$ cat config.mk
export PLATFORM = asap7
export DESIGN_NAME = cb_portb_wr_seq
export DESIGN_NICKNAME = d
export VERILOG_FILES = /design/src/rtl/cb_portb_wr_seq.sv
export SDC_FILE = /design/constraint.sdc
export NUM_CORES = 1
export LEC_CHECK = 0
export BUFFER_PORTS_ARGS = -buffer_cell BUFx4_ASAP7_75t_R
export CORE_MARGIN = 1.2
export CORE_UTILIZATION = 48
export CORNER = TC
export DETAILED_ROUTE_END_ITERATION = 10
export PLACE_DENSITY = 0.8
export SYNTH_ARGS = -nofsm -noshare
export SYNTH_HDL_FRONTEND = slang
export SYNTH_SLANG_ARGS = --single-unit
export TNS_END_PERCENT = 20
$ cat constraint.sdc
# times in ps, capacitances in fF
create_clock -name clk -period 370 [get_ports clk]
set_input_delay 37 -clock clk [delete_from_list [all_inputs] [get_ports clk]]
set_output_delay 37 -clock clk [all_outputs]
set_load 3 [all_outputs]
$ cat src/rtl/cb_portb_wr_seq.sv
// -----------------------------------------------------------------------------
// cb_portb_wr_seq
//   Port-B write sequencer for the L-bank CB buffer. A burst request latches a
//   base row address, a row count, a direction and a lane-pair select. Each
//   valid mapped row arriving on CB_dinb then becomes one registered write
//   (latency 1) to the same address on all enabled lanes. Row addresses step
//   up (POS/NEW) or down (NEG) from the base, modulo 2^CB_AW.
//
// Parameters
//   L      : number of CB banks/lanes
//   RSA_DW : lane data width
//   CB_AW  : per-bank address width
//   LEN_W  : row-count width
//
// Ports
//   clk             : clock, rising edge
//   sys_rst         : asynchronous active-high reset
//   wr_start        : burst request pulse (accepted only in IDLE)
//   wr_base_addr    : first row address
//   wr_len          : rows in the burst
//   wr_dir          : 00 IDLE, 01 POS, 10 NEG, 11 NEW
//   landmark_num_10 : lane-pair select for NEW
//   in_valid        : mapped row on CB_dinb is valid
//   CB_dinb         : mapped row data
//   CB_enb/CB_web   : per-bank port-B enable / write enable
//   CB_addrb        : per-bank address, lane i at [i*CB_AW +: CB_AW]
//   CB_dinb_q       : registered write data
//   wr_busy         : burst in progress (WRITE or DONE)
//   wr_done         : one-cycle completion pulse
//   wr_err          : only with CB_WR_ERR_EN defined; sticky flag for in_valid
//                     seen outside WRITE, cleared by the next accepted start
//
// Build option macro: CB_WR_ERR_EN
// -----------------------------------------------------------------------------
module cb_portb_wr_seq #(
  parameter int L      = 4,
  parameter int RSA_DW = 16,
  parameter int CB_AW  = 10,
  parameter int LEN_W  = 6
) (
  input  logic                  clk,
  input  logic                  sys_rst,
  input  logic                  wr_start,
  input  logic [CB_AW-1:0]      wr_base_addr,
  input  logic [LEN_W-1:0]      wr_len,
  input  logic [1:0]            wr_dir,
  input  logic [1:0]            landmark_num_10,
  input  logic                  in_valid,
  input  logic [L*RSA_DW-1:0]   CB_dinb,
  output logic [L-1:0]          CB_enb,
  output logic [L-1:0]          CB_web,
  output logic [L*CB_AW-1:0]    CB_addrb,
  output logic [L*RSA_DW-1:0]   CB_dinb_q,
  output logic                  wr_busy,
  output logic                  wr_done
`ifdef CB_WR_ERR_EN
  ,
  output logic                  wr_err
`endif
);

  typedef enum logic [1:0] {S_IDLE, S_WRITE, S_DONE} state_t;
  typedef enum logic [1:0] {DIR_IDLE, DIR_POS, DIR_NEG, DIR_NEW} dir_t;

  state_t             state, state_nx;
  dir_t               dir_q;
  logic [CB_AW-1:0]   base_q;
  logic [LEN_W-1:0]   len_q;
  logic [1:0]         lm_q;
  logic [LEN_W-1:0]   cnt;

  logic               accept;
  logic               fire;
  logic [L-1:0]       lane_mask;
  logic [CB_AW-1:0]   cnt_ext;
  logic [CB_AW-1:0]   addr_nx;

  // Next-state and per-cycle strobes
  always_comb begin
    state_nx = state;
    accept   = 1'b0;
    fire     = 1'b0;
    case (state)
      S_IDLE: begin
        if (wr_start) begin
          accept   = 1'b1;
          // Zero-length or IDLE-direction requests complete without writing
          state_nx = (wr_len != '0 && wr_dir != 2'b00) ? S_WRITE : S_DONE;
        end
      end
      S_WRITE: begin
        if (in_valid) begin
          fire = 1'b1;
          if (cnt == len_q - LEN_W'(1)) state_nx = S_DONE;
        end
      end
      S_DONE:  state_nx = S_IDLE;
      default: state_nx = S_IDLE;
    endcase
  end

  // Lane enables: all lanes for POS/NEG; NEW picks lanes 0,1 when the
  // landmark select MSB is set, otherwise lanes 2,3.
  always_comb begin
    lane_mask = '0;
    for (int unsigned i = 0; i < L; i++) begin
      if (dir_q == DIR_NEW)
        lane_mask[i] = lm_q[1] ? (i < 2) : (i == 2 || i == 3);
      else
        lane_mask[i] = 1'b1;
    end
  end

  assign cnt_ext = CB_AW'(cnt);
  assign addr_nx = (dir_q == DIR_NEG) ? (base_q - cnt_ext) : (base_q + cnt_ext);

  always_ff @(posedge clk or posedge sys_rst) begin
    if (sys_rst) begin
      state     <= S_IDLE;
      dir_q     <= DIR_IDLE;
      base_q    <= '0;
      len_q     <= '0;
      lm_q      <= '0;
      cnt       <= '0;
      CB_enb    <= '0;
      CB_web    <= '0;
      CB_addrb  <= '0;
      CB_dinb_q <= '0;
    end else begin
      state <= state_nx;
      if (accept) begin
        dir_q  <= dir_t'(wr_dir);
        base_q <= wr_base_addr;
        len_q  <= wr_len;
        lm_q   <= landmark_num_10;
        cnt    <= '0;
      end
      if (fire) begin
        cnt       <= cnt + LEN_W'(1);
        CB_enb    <= lane_mask;
        CB_web    <= lane_mask;
        CB_addrb  <= {L{addr_nx}};
        CB_dinb_q <= CB_dinb;
      end else begin
        CB_enb <= '0;
        CB_web <= '0;
      end
    end
  end

  // Decoded from state so the async reset clears them immediately
  assign wr_busy = (state != S_IDLE);
  assign wr_done = (state == S_DONE);

`ifdef CB_WR_ERR_EN
  // A stray row in the same cycle as an accepted start still flags
  always_ff @(posedge clk or posedge sys_rst) begin
    if (sys_rst)
      wr_err <= 1'b0;
    else
      wr_err <= (accept ? 1'b0 : wr_err) | (in_valid && state != S_WRITE);
  end
`endif

endmodule

# Word level (Yosys, flattened, before mapping)
# Index checks and enable logic that the tools add are counted.
# op_classes
muxes,17
eq_ne,8
reduce_logical,7
addsub,4
# ops
cell,count
$mux 6,2
$add 10x6->10,1
$mux 10,1
$sub 10x6->10,1
$mux 1,8
$mux 2,4
$add 6x1->6 const B,1
$eq 2x2->1 const B,3
$eq 6x6->1,1
$ne 2x2->1 const B,3
$reduce_bool 2->1,3
$reduce_bool 6->1,1
$sub 6x1->6 const B,1
$mux 4,1
$pmux 2 s2,1
$reduce_and 3->1,1
$eq 2x1->1 const B,1
$logic_not 2->1,1
$logic_and 1x1->1,1
# word_totals
in_bits,88
ff_bits,136

# Depth between registers and ports, before layout
# Gate-level depths: netlist of the first run.
# logic_depth
ltp_word,5
depth_mapped,11
ltp_nobuf,11

# Worst setup path after synthesis of the first run
# OpenSTA, ideal clock, no wires.
# synth_timing
path_kind,register to register
from,register cnt[0]
to,register CB_addrb[38]
period_less_slack_ps,404.7
required_time_ps,361.3
path_stages_with_launch,12
slack_ps,-34.7
t_arrival_ps,396.1
setup_ps,8.7
path_cell_list,DFFASRHQNx1 -> BUFx2 -> AO21x1 -> XOR2x2 -> FAx1 -> FAx1 -> INVx1 -> FAx1 -> NOR2x1 -> AO221x2 -> AND4x1 -> OR3x2
# synth_via
elab_chain_cells,2
word_cells_on_any_way,3
# synth_lines
element,line_no,text
from (decl),70,logic [LEN_W-1:0] cnt;
from (signal assigned),139,cnt <= cnt + LEN_W'(1);
$add 10x6->10 or $sub 10x6->10 (tied branches),115,assign addr_nx = (dir_q == DIR_NEG) ? (base_q - cnt_ext) : (base_q + cnt_ext);
$mux 10 *,115,
to (signal assigned),142,CB_addrb <= {L{addr_nx}};
to (decl),52,"output logic [L*CB_AW-1:0] CB_addrb,"
# Every way passes the cells marked *; elsewhere a longest branch is shown, timed or not.
# A chain may end at the register's enable or synchronous reset.

# Final worst setup path of the first run
# layout_timing
from,register dir_q[1]
to,register CB_addrb[38]
# layout_via
elab_chain_cells,2
# layout_lines
element,line_no,text
from (decl),66,dir_t dir_q;
from (signal assigned),132,dir_q <= dir_t'(wr_dir);
$eq 2x2->1,115,
$mux 10,115,
# No other way between the ends.

==> results of run 1 <==
-- metrics by stage --
| stage | setup slack [ps] | total power [mW] |
|---|---|---|
| final | -6.43 | 2.28 |
| after global routing | -18.7 | 2.37 |
| after CTS | -12.7 | 2.30 |
| after detailed placement | -11.8 | 2.12 |
| after global placement | -4.54 | 2.10 |
| after floorplan | -29.3 | 1.73 |
-- worst register-to-register path, delay by kind of cell (launching register included) --
family	cells	stage delay, ps
xor+xnor	1	36
simple gates	3	70
compound gates	2	70
flops	1	68
fa+ha+maj	3	93
buf+inv	2	36
-- what timing repair did --
item / 4_1_cts / 5_1_grt
hold buffers: 14 / 1
hold endpoints to repair: 35 / 3
pin swaps: 7 / 3
setup endpoints to repair: 5 / 5
setup buffers: 2 / 0
resized for setup: 1 / 0
-- worst paths after layout --
check / startpoint / endpoint / slack, ps / cells after the start
max: dir_q[1] / CB_addrb[38] / -6 / 11
min: CB_dinb[7] / CB_dinb_q[7] / 9 / 3
max reg2reg: dir_q[1] / CB_addrb[38] / -6 / 11
min reg2reg: lm_q[1] / CB_web[1] / 56 / 1
max in group asynchronous: sys_rst / CB_dinb_q[9] / 233 / 5
min in group asynchronous: sys_rst / CB_dinb_q[57] / 18 / 4
-- kinds of logic (layout without fill, tap and decap cells) --
family	Yosys count	count (layout)
AO/OA/AOI/OAI	138	138
XOR/XNOR	21	21
adder cells (fa/ha/maj)	6	6
buffers and inverters	162	347
flip-flops	103	103
other	1	103
AND/OR/NAND/NOR	147	147
-- registers in the layout, indices dropped and copies added, names as in the netlist --
signal and cells:
cnt 6, lm_q 1, dir_q 2, len_q 6, CB_dinb_q 64, state 2, base_q 10, CB_web 2
CB_addrb 10
-- area by class of cell --
| type | count | area, um2 | area share [%] |
|---|---|---|---|
| Clock inverter | 4 | 0.379 | 0.351 |
| Inverter | 96 | 4.24 | 3.93 |
| Clock buffer | 11 | 1.17 | 1.08 |
| Tap cell | 94 | 2.74 | 2.54 |
| Timing Repair Buffer | 236 | 23.6 | 21.9 |
| Tie cell | 103 | 4.51 | 4.17 |
| Multi-Input combinational cell | 312 | 32.2 | 29.9 |
| Sequential cell | 103 | 39.0 | 36.2 |
-- layer usage --
metal  share of wire [%]  GRT usage [%]
M4                    12           3.07
M3                    46           18.1
M6                     0              0
M5                   4.8           3.61
M7                     0              0
M2                    37           20.8
-- power by group through the flow --
stage | sequential (mW) | clock (mW) | combinational (mW)
2_1_floorplan | 0.654 | 0 | 1.08
3_3_place_gp | 0.675 | 0 | 1.43
3_5_place_dp | 0.678 | 0 | 1.44
4_1_cts | 0.666 | 0.175 | 1.45
5_1_grt | 0.675 | 0.184 | 1.51
6_report | 0.665 | 0.172 | 1.45
-- cells in the final DEF, fill, tap and decap left out, types with 3 or more instances in the layout --
cell | synthesis | final
AND2x2 | 11 | 11
OAI21x1 | 6 | 6
NAND2x1 | 26 | 26
OR2x2 | 71 | 71
AO32x1 | 5 | 5
OA21x2 | 96 | 96
XNOR2x2 | 12 | 12
OR3x1 | 17 | 17
FAx1 | 3 | 3
BUFx6f | 1 | 5
XOR2x2 | 7 | 7
OA211x2 | 3 | 3
AND4x1 | 3 | 3
DFFASRHQNx1 | 103 | 103
AOI21x1 | 6 | 6
MAJx2 | 3 | 3
AO21x1 | 11 | 11
TIEHIx1 | 1 | 103
INVx1 | 96 | 94
NOR2x1 | 8 | 8
BUFx2 | 64 | 16
AND3x1 | 5 | 5
BUFx4 | 0 | 209
BUFx3 | 0 | 16
==> summary.md, run 1 <==
| Metric | Value |
|---|---|
| Crit path cell chain | INVx2 > AO21x1 > XOR2x2 > FAx1 > FAx1 > INVx1 > FAx1 > NOR2x1 > AO221x2 > AND4x1 > OR3x2 |
| Final Wtd Congestion | 0.566 |
| Arr. time, crit path | approximately 440 ps |
| Placed cell count | 927 |
| HP Class | input pin to flip-flop |
| Vias in the first global route | about 5.7k |
| Fin. Hold Viols | 0 |
| M4 WL post-DR | 224 um |
| Crit path max-delay family | adder cells |
| Max Root-Sink Buffers | 2 |
| Post-synth top area share | approximately 49% |
| Seq/Total Area, Yosys | around half |
| CP bufs+invs | 2 |
| Syn-to-layout area delta | 34.2% |
| Syn Area/Cell | ~0.14 um2 |
| Clock network power share | between 7 and 8% |
| Status | complete, but fails checks |
| GRT Overall Usage | a little under a tenth |
| Count of mapped cells out of synthesis | between 500 and 600 |
| Root Buffer | BUFx4 |
| First-pass GRT wire length | ~2800 um |
| Primary FF master, synth | DFFASRHQNx1 |
| Pins over their slew limit | 0 |
| Port bufs | 200 |
| Number of H-tree levels | 3 |
| Unrepaired setup endpoints after global routing | yes |
| Antenna diode count | 0 |
| First-pass DRT Iterations | 4 |
| Complex-gate fraction of the synthesized area | a little under a fifth |
| Via/cell ratio | ~6.3 |
| Synth async-reset ratio | 100% |
| Adder-cell share of the synthesized area | approximately 1.3% |
| Die area | between 200 and 250 um2 |
| Antenna Nets Post-Route | 0 |
| XOR/XNOR share of the synthesized area | around 4.2% |
| Failing checks | setup timing |
| DP HPWL | around 1400 um |
| GR Overflow Total | 0 |
| Count leader, synth | DFFASRHQNx1 |
| Slowest-stage cell, CP | DFFASRHQNx1 |
| Worst Skew | 4.32 ps |
| F_max | 2660 MHz |
| Least-Margin Pin Slew | between 150 and 200 ps |
| CTS sink count | just over 100 |
| Post-Syn Area | about 80 um2 |
| Critical Path Sink Type | flip-flop |
| Final #Nets | 952 |
| Synth area leaders | DFFASRHQNx1 49%, OA21x2 12%, OR2x2 7.7% |
| Final period util | 102% |
| Crit path time final | roughly 380 ps |
| Net Sw Frac | around 39% |
| Die height | 15.3 um |
| Synth area leader | DFFASRHQNx1 |
| IO Pins | ~200 |
| Clk Latency, worst-skew pair | 67 ps |
| Row cnt | 47 |
| Drt total wl | ~1800 um |
| Comb pwr share | a little over three fifths |
| Critical Path Max Stage Delay | around 68 ps |
| Max-cap violations | 0 |
| Hold_ws | 9.24 ps |
| CP Data Required Time | between 400 and 500 ps |
| Clock transition at path regs | just over 30 ps |
| Area after DPL | roughly 110 um2 |
| TNS Setup | -6.43 ps |
| Sequential share of power | slightly below 30% |
| Crit Path Class | flip-flop to flip-flop |
| Setup-failing EPs final | 1 |
| Startpoint types | flip-flop |
| First DRT Iteration DRCs | roughly 170 |
| Leakage | between 80 and 90 nW |
| Fillers | between 800 and 900 |
| Die width | 15.3 um |
| CP dominant cell by count | FAx1 |
| Fraction of layout cells with a size suffix above 1 | 53.3% |
| Yosys cell types | 39 |
| Final cell count without fillers | approximately 960 |
| Slew HR | around half |
| CTS tree | done |
| Wire length on M3 | 830 um |
| Core area | 163 um2 |
| Psw | 0.882 mW |
| Wire per inst | between 1.5 and 2 um |
| Final instance area | ~110 um2 |
| DRC viols | 0 |
| P_int | around 1.4 mW |
| Synth warn | 1 |
| Simple-gate area share of the yosys netlist | 16.3% |
| Worst Path Max Fanout | 3 |
| CTS buffer count | 9 |
| M2 wire length | 659 um |
| PwrDens | around 21000 nW/um2 |
| Seq cells post-synth | about 100 |
| Worst Setup Slack, final | -6.43 ps |
| Via count | around 6k |
| Largest family of logic cells by synthesized area | compound AO/OA/AOI/OAI gates |
| Most common library cells after synthesis | 103 x DFFASRHQNx1, 96 x INVx1, 96 x OA21x2 |
| Max IR drop VDD | about 5.3 mV |
| Largest net degree at the start of global routing | around 80 |
| Fin util | between 60% and 70% |
| Initial Util | between 40% and 50% |
Note: power is estimated with default switching activity, not from simulation.
==> inputs of run 2 (changes only) <==
==> constraint.sdc (replaced) <==
# times in ps, capacitances in fF
create_clock -name clk -period 370 [get_ports clk]
set_input_delay 18.5 -clock clk [delete_from_list [all_inputs] [get_ports clk]]
set_output_delay 18.5 -clock clk [all_outputs]
set_load 3 [all_outputs]
==> summary.md, run 2 (same netlist as run 1, synthesis figures left out) <==
| Metric | Value |
|---|---|
| Worst Setup Slack, final | -4.83 ps (+1.61 ps) |
| Final period util | 101% (-0.43 points) |
| Root Buffer | BUFx4 |
| Fraction of layout cells with a size suffix above 1 | 57.6% (+4.3 points) |
| Fin. Hold Viols | 0 (unchanged) |
| CP dominant cell by count | FAx1 |
| Max IR drop VDD | 4.80 mV (-9.2%) |
| Largest register by flop count | CB_dinb_q |
| Final instance area | 115 um2 (+6.1%) |
| Syn-to-layout area delta | 42.4% |
| HP Class | input pin to flip-flop |
| Arr. time, crit path | 437 ps (-2 ps) |
| Slew HR | 45.0% (-4.2 points) |
| Wire per inst | 1.82 um (-3.0%) |
| Port bufs | 200 (unchanged) |
| Status | complete, but fails checks |
| Failing checks | setup timing |
| Critical Path Sink Type | flip-flop |
| Crit path max-delay family | flip-flops |
| Least-Margin Pin Slew | 176 ps (+13.5 ps) |
| Clk Latency, worst-skew pair | 67 ps (about the same) |
| CP Data Required Time | 432 ps (about the same) |
| Largest regs | CB_dinb_q: 64 flops, CB_addrb: 10 flops, base_q: 10 flops |
| Antenna Nets Post-Route | 0 (unchanged) |
| F_max | 2670 MHz (+0.43%) |
| CTS buffer count | 9 (unchanged) |
| First DRT Iteration DRCs | 140 (-19%) |
| PwrDens | 20300 nW/um2 (-4.0%) |
| Slowest-stage cell, CP | DFFASRHQNx1 |
| Placed cell count | 927 (unchanged) |
| GRT Overall Usage | 9.97% (+0.70 points) |
| CTS sink count | 103 (unchanged) |
| Commonest non-fill, non-tap cell in the layout | BUFx4 |
| Final Wtd Congestion | 0.571 (+0.85%) |
| PnR Total Power | 2.33 mW (+1.8%) |
| Crit Path Class | flip-flop to flip-flop |
| Crit path time final | 375 ps (-1.61 ps) |
| Die height | 15.3 um (unchanged) |
| Via count | 6370 (+5.7%) |
| Max-cap violations | 0 (unchanged) |
| Max Root-Sink Buffers | 2 (unchanged) |
| Vias in the first global route | 6231 (+8.4%) |
| CTS tree | done |
| Final cell count without fillers | 1046 (+9.1%) |
| Die width | 15.3 um (unchanged) |
| Setup-failing EPs final | 1 (unchanged) |
| First-pass GRT wire length | 3030 um (+8.2%) |
| Via/cell ratio | 6.09 (-3.1%) |
| Most frequent cells in the layout | 209 x BUFx4, 103 x DFFASRHQNx1, 103 x TIEHIx1, 100 x BUFx2, 96 x OA21x2 |
| First-pass DRT Iterations | 4 (unchanged) |
| Unrepaired setup endpoints after global routing | yes |
| Crit path cell chain | BUFx6f > BUFx3 > AO21x1 > XNOR2x2 > FAx1 > INVx1 > FAx1 > NOR2x1 > AO221x2 > AND4x1 > OR3x2 |
| Worst Path Max Fanout | 3 (unchanged) |
| Leakage | 89.1 nW (+7.9%) |
| Largest net degree at the start of global routing | 58 (-29%) |
| Core area | 163 um2 (unchanged) |
| Final #Nets | 1038 (+9.0%) |
| Worst Skew | 5.46 ps (+1.14 ps) |
| Die area | 236 um2 (unchanged) |
| Area after DPL | 105 um2 (unchanged) |
| Startpoint types | flip-flop |
| Max reg flops | 64 (unchanged) |
| Clock transition at path regs | 32 ps (about the same) |
| DRC viols | 0 (unchanged) |
| Initial Util | 49.3% (unchanged) |
| DP HPWL | 1420 um (+0.75%) |
| CP bufs+invs | 3 (+1) |
| Fin util | 70.3% (+4.1 points) |
| IO Pins | 202 (unchanged) |
| Pins over their slew limit | 0 (unchanged) |
| GR Overflow Total | 0 (unchanged) |
| Antenna diode count | 0 (unchanged) |
| Critical Path Max Stage Delay | 69 ps (+2 ps) |
| Number of H-tree levels | 3 (unchanged) |
| Row cnt | 47 (unchanged) |
| Drt total wl | 1910 um (+5.8%) |
run 2: worst register-to-register path: stages, from the launching register on:
cell,delay (ps)
DFFASRHQNx1,69
BUFx6f,23
BUFx3,17
AO21x1,21
XNOR2x2,40
FAx1,31
INVx1,22
FAx1,33
NOR2x1,15
AO221x2,44
AND4x1,22
OR3x2,32
run 2: power by group:
group	internal (mW)	switching, mW	total (mW)
sequential	0.573	0.0930	0.666
clock	0.0746	0.114	0.188
combinational	0.783	0.689	1.47
total	1.43	0.896	2.33
run 2: per-layer routing:
layer / global-route usage (%) / up-vias / wire length [um]
M1: - / 2409 / -
M2: 21.6 / 3435 / 647
M3: 20.5 / 438 / 930
M4: 3.22 / 88 / 251
M5: 3.41 / 0 / 76
M6: 0 / 0 / 0
M7: 0 / - / 0
run 2: path summary, 6_finish.rpt:
kind | to | startpoint | cells after the start | slack, ps
setup / recovery | CB_addrb[38] | cnt[0] | 11 | -5
hold / removal | CB_dinb_q[7] | CB_dinb[7] | 4 | 7
setup reg to reg | CB_addrb[38] | cnt[0] | 11 | -5
hold reg to reg | CB_web[1] | lm_q[1] | 1 | 53
max in group asynchronous | CB_dinb_q[37] | sys_rst | 4 | 245
min in group asynchronous | CB_dinb_q[60] | sys_rst | 3 | 9
run 2: what timing repair did:
item,CTS,global route
hold buffers,98,1
resized for setup,3,0
pin swaps,7,3
gates cloned,0,0
setup endpoints to repair,4,5
hold endpoints to repair,140,1
setup buffers,4,0
run 2: final cells by class:
cell class	instances	area [um2]
inverter	96	4.24
multi-input combinational	312	32.2
fill	774	48.5
tie	103	4.51
timing repair buffer	322	30.0
sequential	103	39.0
clock buffer	12	1.37
clock inverter	4	0.452
tap	94	2.74
run 2: stage by stage:
step | hold slack [ps] | setup slack, ps | TNS (ps)
detailed placement | 53.4 | -3.87 | -3.87
CTS | 0.298 | -6.75 | -6.99
floorplan | 29.2 | -29.3 | -50.6
global route | 1.20 | -16.8 | -34.3
global placement | 53.3 | -3.20 | -3.20
finish | 6.93 | -4.83 | -4.83
==> inputs of run 3 (changes only) <==
- CORE_ASPECT_RATIO: default -> 0.7
- HOLD_SLACK_MARGIN: default -> 10.0
==> summary.md, run 3 (same netlist as run 1, synthesis figures left out) <==
| Metric | Value |
|---|---|
| Status | complete, but fails checks |
| Failing checks | setup timing |
| Area after DPL | 105 um2 (-0.19%) |
| DRC viols | 0 (unchanged) |
| M4 WL post-DR | 215 um (-14%) |
| Max-cap violations | 0 (unchanged) |
| DP HPWL | 1400 um (-1.2%) |
| Worst Skew | 5.95 ps (+0.494 ps) |
| Vias in the first global route | 6620 (+6.2%) |
| Unrepaired setup endpoints after global routing | yes |
| Final Wtd Congestion | 0.548 (-4.0%) |
| Antenna diode count | 0 (unchanged) |
| Wire per inst | 1.81 um (-0.87%) |
| Via count | 6932 (+8.8%) |
| CP Data Required Time | 433 ps (about the same) |
| Final #Nets | 1129 (+8.8%) |
| F_max | 2700 MHz (+1.2%) |
| Initial Util | 49.6% (+0.32 points) |
| Max Root-Sink Buffers | 2 (unchanged) |
| Antenna Nets Post-Route | 0 (unchanged) |
| Top Layer Used | M5 |
| CTS buffer count | 9 (unchanged) |
| Setup-failing EPs final | 1 (unchanged) |
| Fraction of layout cells with a size suffix above 1 | 61.2% (+3.7 points) |
| Syn-to-layout area delta | 50.0% |
| Sequential share of power | 28.1% (-0.5 points) |
| Crit path time final | 370 ps (-4.35 ps) |
| First-pass DRT Iterations | 5 (+1) |
| GR Overflow Total | 0 (unchanged) |
| Crit Path Class | flip-flop to flip-flop |
| Multi-input gate area | 32.2 um2 (unchanged) |
| Clk Latency, worst-skew pair | 68 ps (about the same) |
| Fillers | 719 (-7.1%) |
| Startpoint types | flip-flop |
| First DRT Iteration DRCs | 122 (-13%) |
| CTS tree | done |
| Arr. time, crit path | 434 ps (-3 ps) |
| Least-Margin Pin Slew | 190 ps (+13.6 ps) |
| Psw | 0.917 mW (+2.4%) |
| Largest register by flop count | CB_dinb_q |
| Wire length on M3 | 969 um (+4.2%) |
| Fin. Hold Viols | 0 (unchanged) |
| Die area | 236 um2 (+0.42%) |
| Max reg flops | 64 (unchanged) |
| Worst Setup Slack, final | -0.480 ps (+4.35 ps) |
| Final instance area | 121 um2 (+5.3%) |
| Final period util | 100% (-1.2 points) |
| IO Pins | 202 (unchanged) |
| Number of H-tree levels | 3 (unchanged) |
| Largest net degree at the start of global routing | 50 (-14%) |
| Pins over their slew limit | 0 (unchanged) |
| Comb pwr share | 64.6% (+1.3 points) |
| Net Sw Frac | 38.6% (+0.079 points) |
| Via/cell ratio | 6.19 (+1.6%) |
| Slew HR | 40.8% (-4.3 points) |
| Drt total wl | 2020 um (+6.1%) |
| P_int | 1.46 mW (+2.0%) |
| Root Buffer | BUFx4 |
| Die height | 13.2 um (-14%) |
| CTS sink count | 103 (unchanged) |
| Clock network power share | 7.3% (-0.8 points) |
| Core area | 162 um2 (-0.63%) |
| Die width | 17.9 um (+16%) |
| Clock transition at path regs | 33 ps (about the same) |
| Critical Path Sink Type | flip-flop |
| Max IR drop VDD | 8.65 mV (+80%) |
| Commonest non-fill, non-tap cell in the layout | BUFx4 |
| Area occupied by registers | 39.0 um2 (unchanged) |
| Hold_ws | 7.45 ps (+0.524 ps) |
| First-pass GRT wire length | 3260 um (+7.5%) |
| M2 wire length | 741 um (+15%) |
| Row cnt | 39 (-17%) |
| Leakage | 95.5 nW (+7.2%) |
| GRT Overall Usage | 10.3% (+0.37 points) |
| TNS Setup | -0.480 ps (+4.35 ps) |
| Largest regs | CB_dinb_q: 64 flops, CB_addrb: 10 flops, base_q: 10 flops |
| Worst Path Max Fanout | 3 (unchanged) |
| HP Class | input pin to asynchronous set/reset pin |
| Port bufs | 200 (unchanged) |
| Most frequent cells in the layout | 209 x BUFx4, 182 x BUFx2, 103 x DFFASRHQNx1, 103 x TIEHIx1, 96 x OA21x2 |
| PwrDens | 19700 nW/um2 (-3.0%) |
run 3: cell types whose count changed in the layout (fill, tap and decap cells not counted), sizes merged:
cell	delta
INV	+2
BUF	+88
run 3: final timing paths:
kind	to	startpoint	slack (ps)	cells past startpoint
max	CB_addrb[38]	dir_q[1]	-0.5	11
min	CB_dinb_q[43]	sys_rst	7	4
max reg2reg	CB_addrb[38]	dir_q[1]	-0.5	11
min reg2reg	CB_web[1]	lm_q[1]	58	1
max in group asynchronous	CB_dinb_q[11]	sys_rst	242	5
min in group clk	base_q[6]	wr_base_addr[6]	17	4
run 3: metrics by stage:
stage | power [mW] | std cells | util (%) | worst slack (ps)
CTS | 2.37 | 1114 | 74.2 | -9.91
detailed placement | 2.12 | 914 | 64.7 | -10.0
global route | 2.46 | 1120 | 74.5 | -17.5
finish | 2.38 | 1120 | 74.5 | -0.480
global placement | 2.10 | 914 | 64.7 | -5.34
floorplan | 1.73 | 680 | - | -29.3
run 3: power by group through the flow:
stage / Sequential (mW) / Combinational [mW] / Clock, mW
finish: 0.667 / 1.54 / 0.174
global route: 0.676 / 1.60 / 0.186
detailed placement: 0.679 / 1.44 / 0
global placement: 0.676 / 1.43 / 0
CTS: 0.667 / 1.52 / 0.177
floorplan: 0.654 / 1.08 / 0
run 3: routing by layer:
layer / GRT usage [%] / vias to the layer above
M2: 23.8 / 3682
M4: 2.98 / 111
M1: - / 2591
M3: 20.7 / 548
M6: 0 / 0
M5: 3.37 / 0
M7: 0 / -
run 3: repair_timing:
action,in CTS,in global routing
hold endpoints to repair,132,5
pin swaps,5,4
cloned,0,0
endpoints found under the setup margin,5,6
setup buffers,8,1
resized for setup,3,0
hold buffers,177,5
run 3: final cells by class:
class / instances / share of cell area (%)
repair buffers: 413 / 30.5
well taps: 78 / 1.88
flip-flops and latches: 103 / 32.4
multi-input cells: 312 / 26.7
clock inverters: 6 / 0.556
inverters: 96 / 3.52
tie cells: 103 / 3.73
clock buffers: 9 / 0.761
run 3: worst max-delay path, stage by stage, from the launching register on:
cell and delay, ps:
DFFASRHQNx1 68, INVx2 13, AO21x1 24, XOR2x2 36
FAx1 22, FAx1 35, INVx1 20, FAx1 33
NOR2x1 15, AO221x2 45, AND4x1 21, OR3x2 33
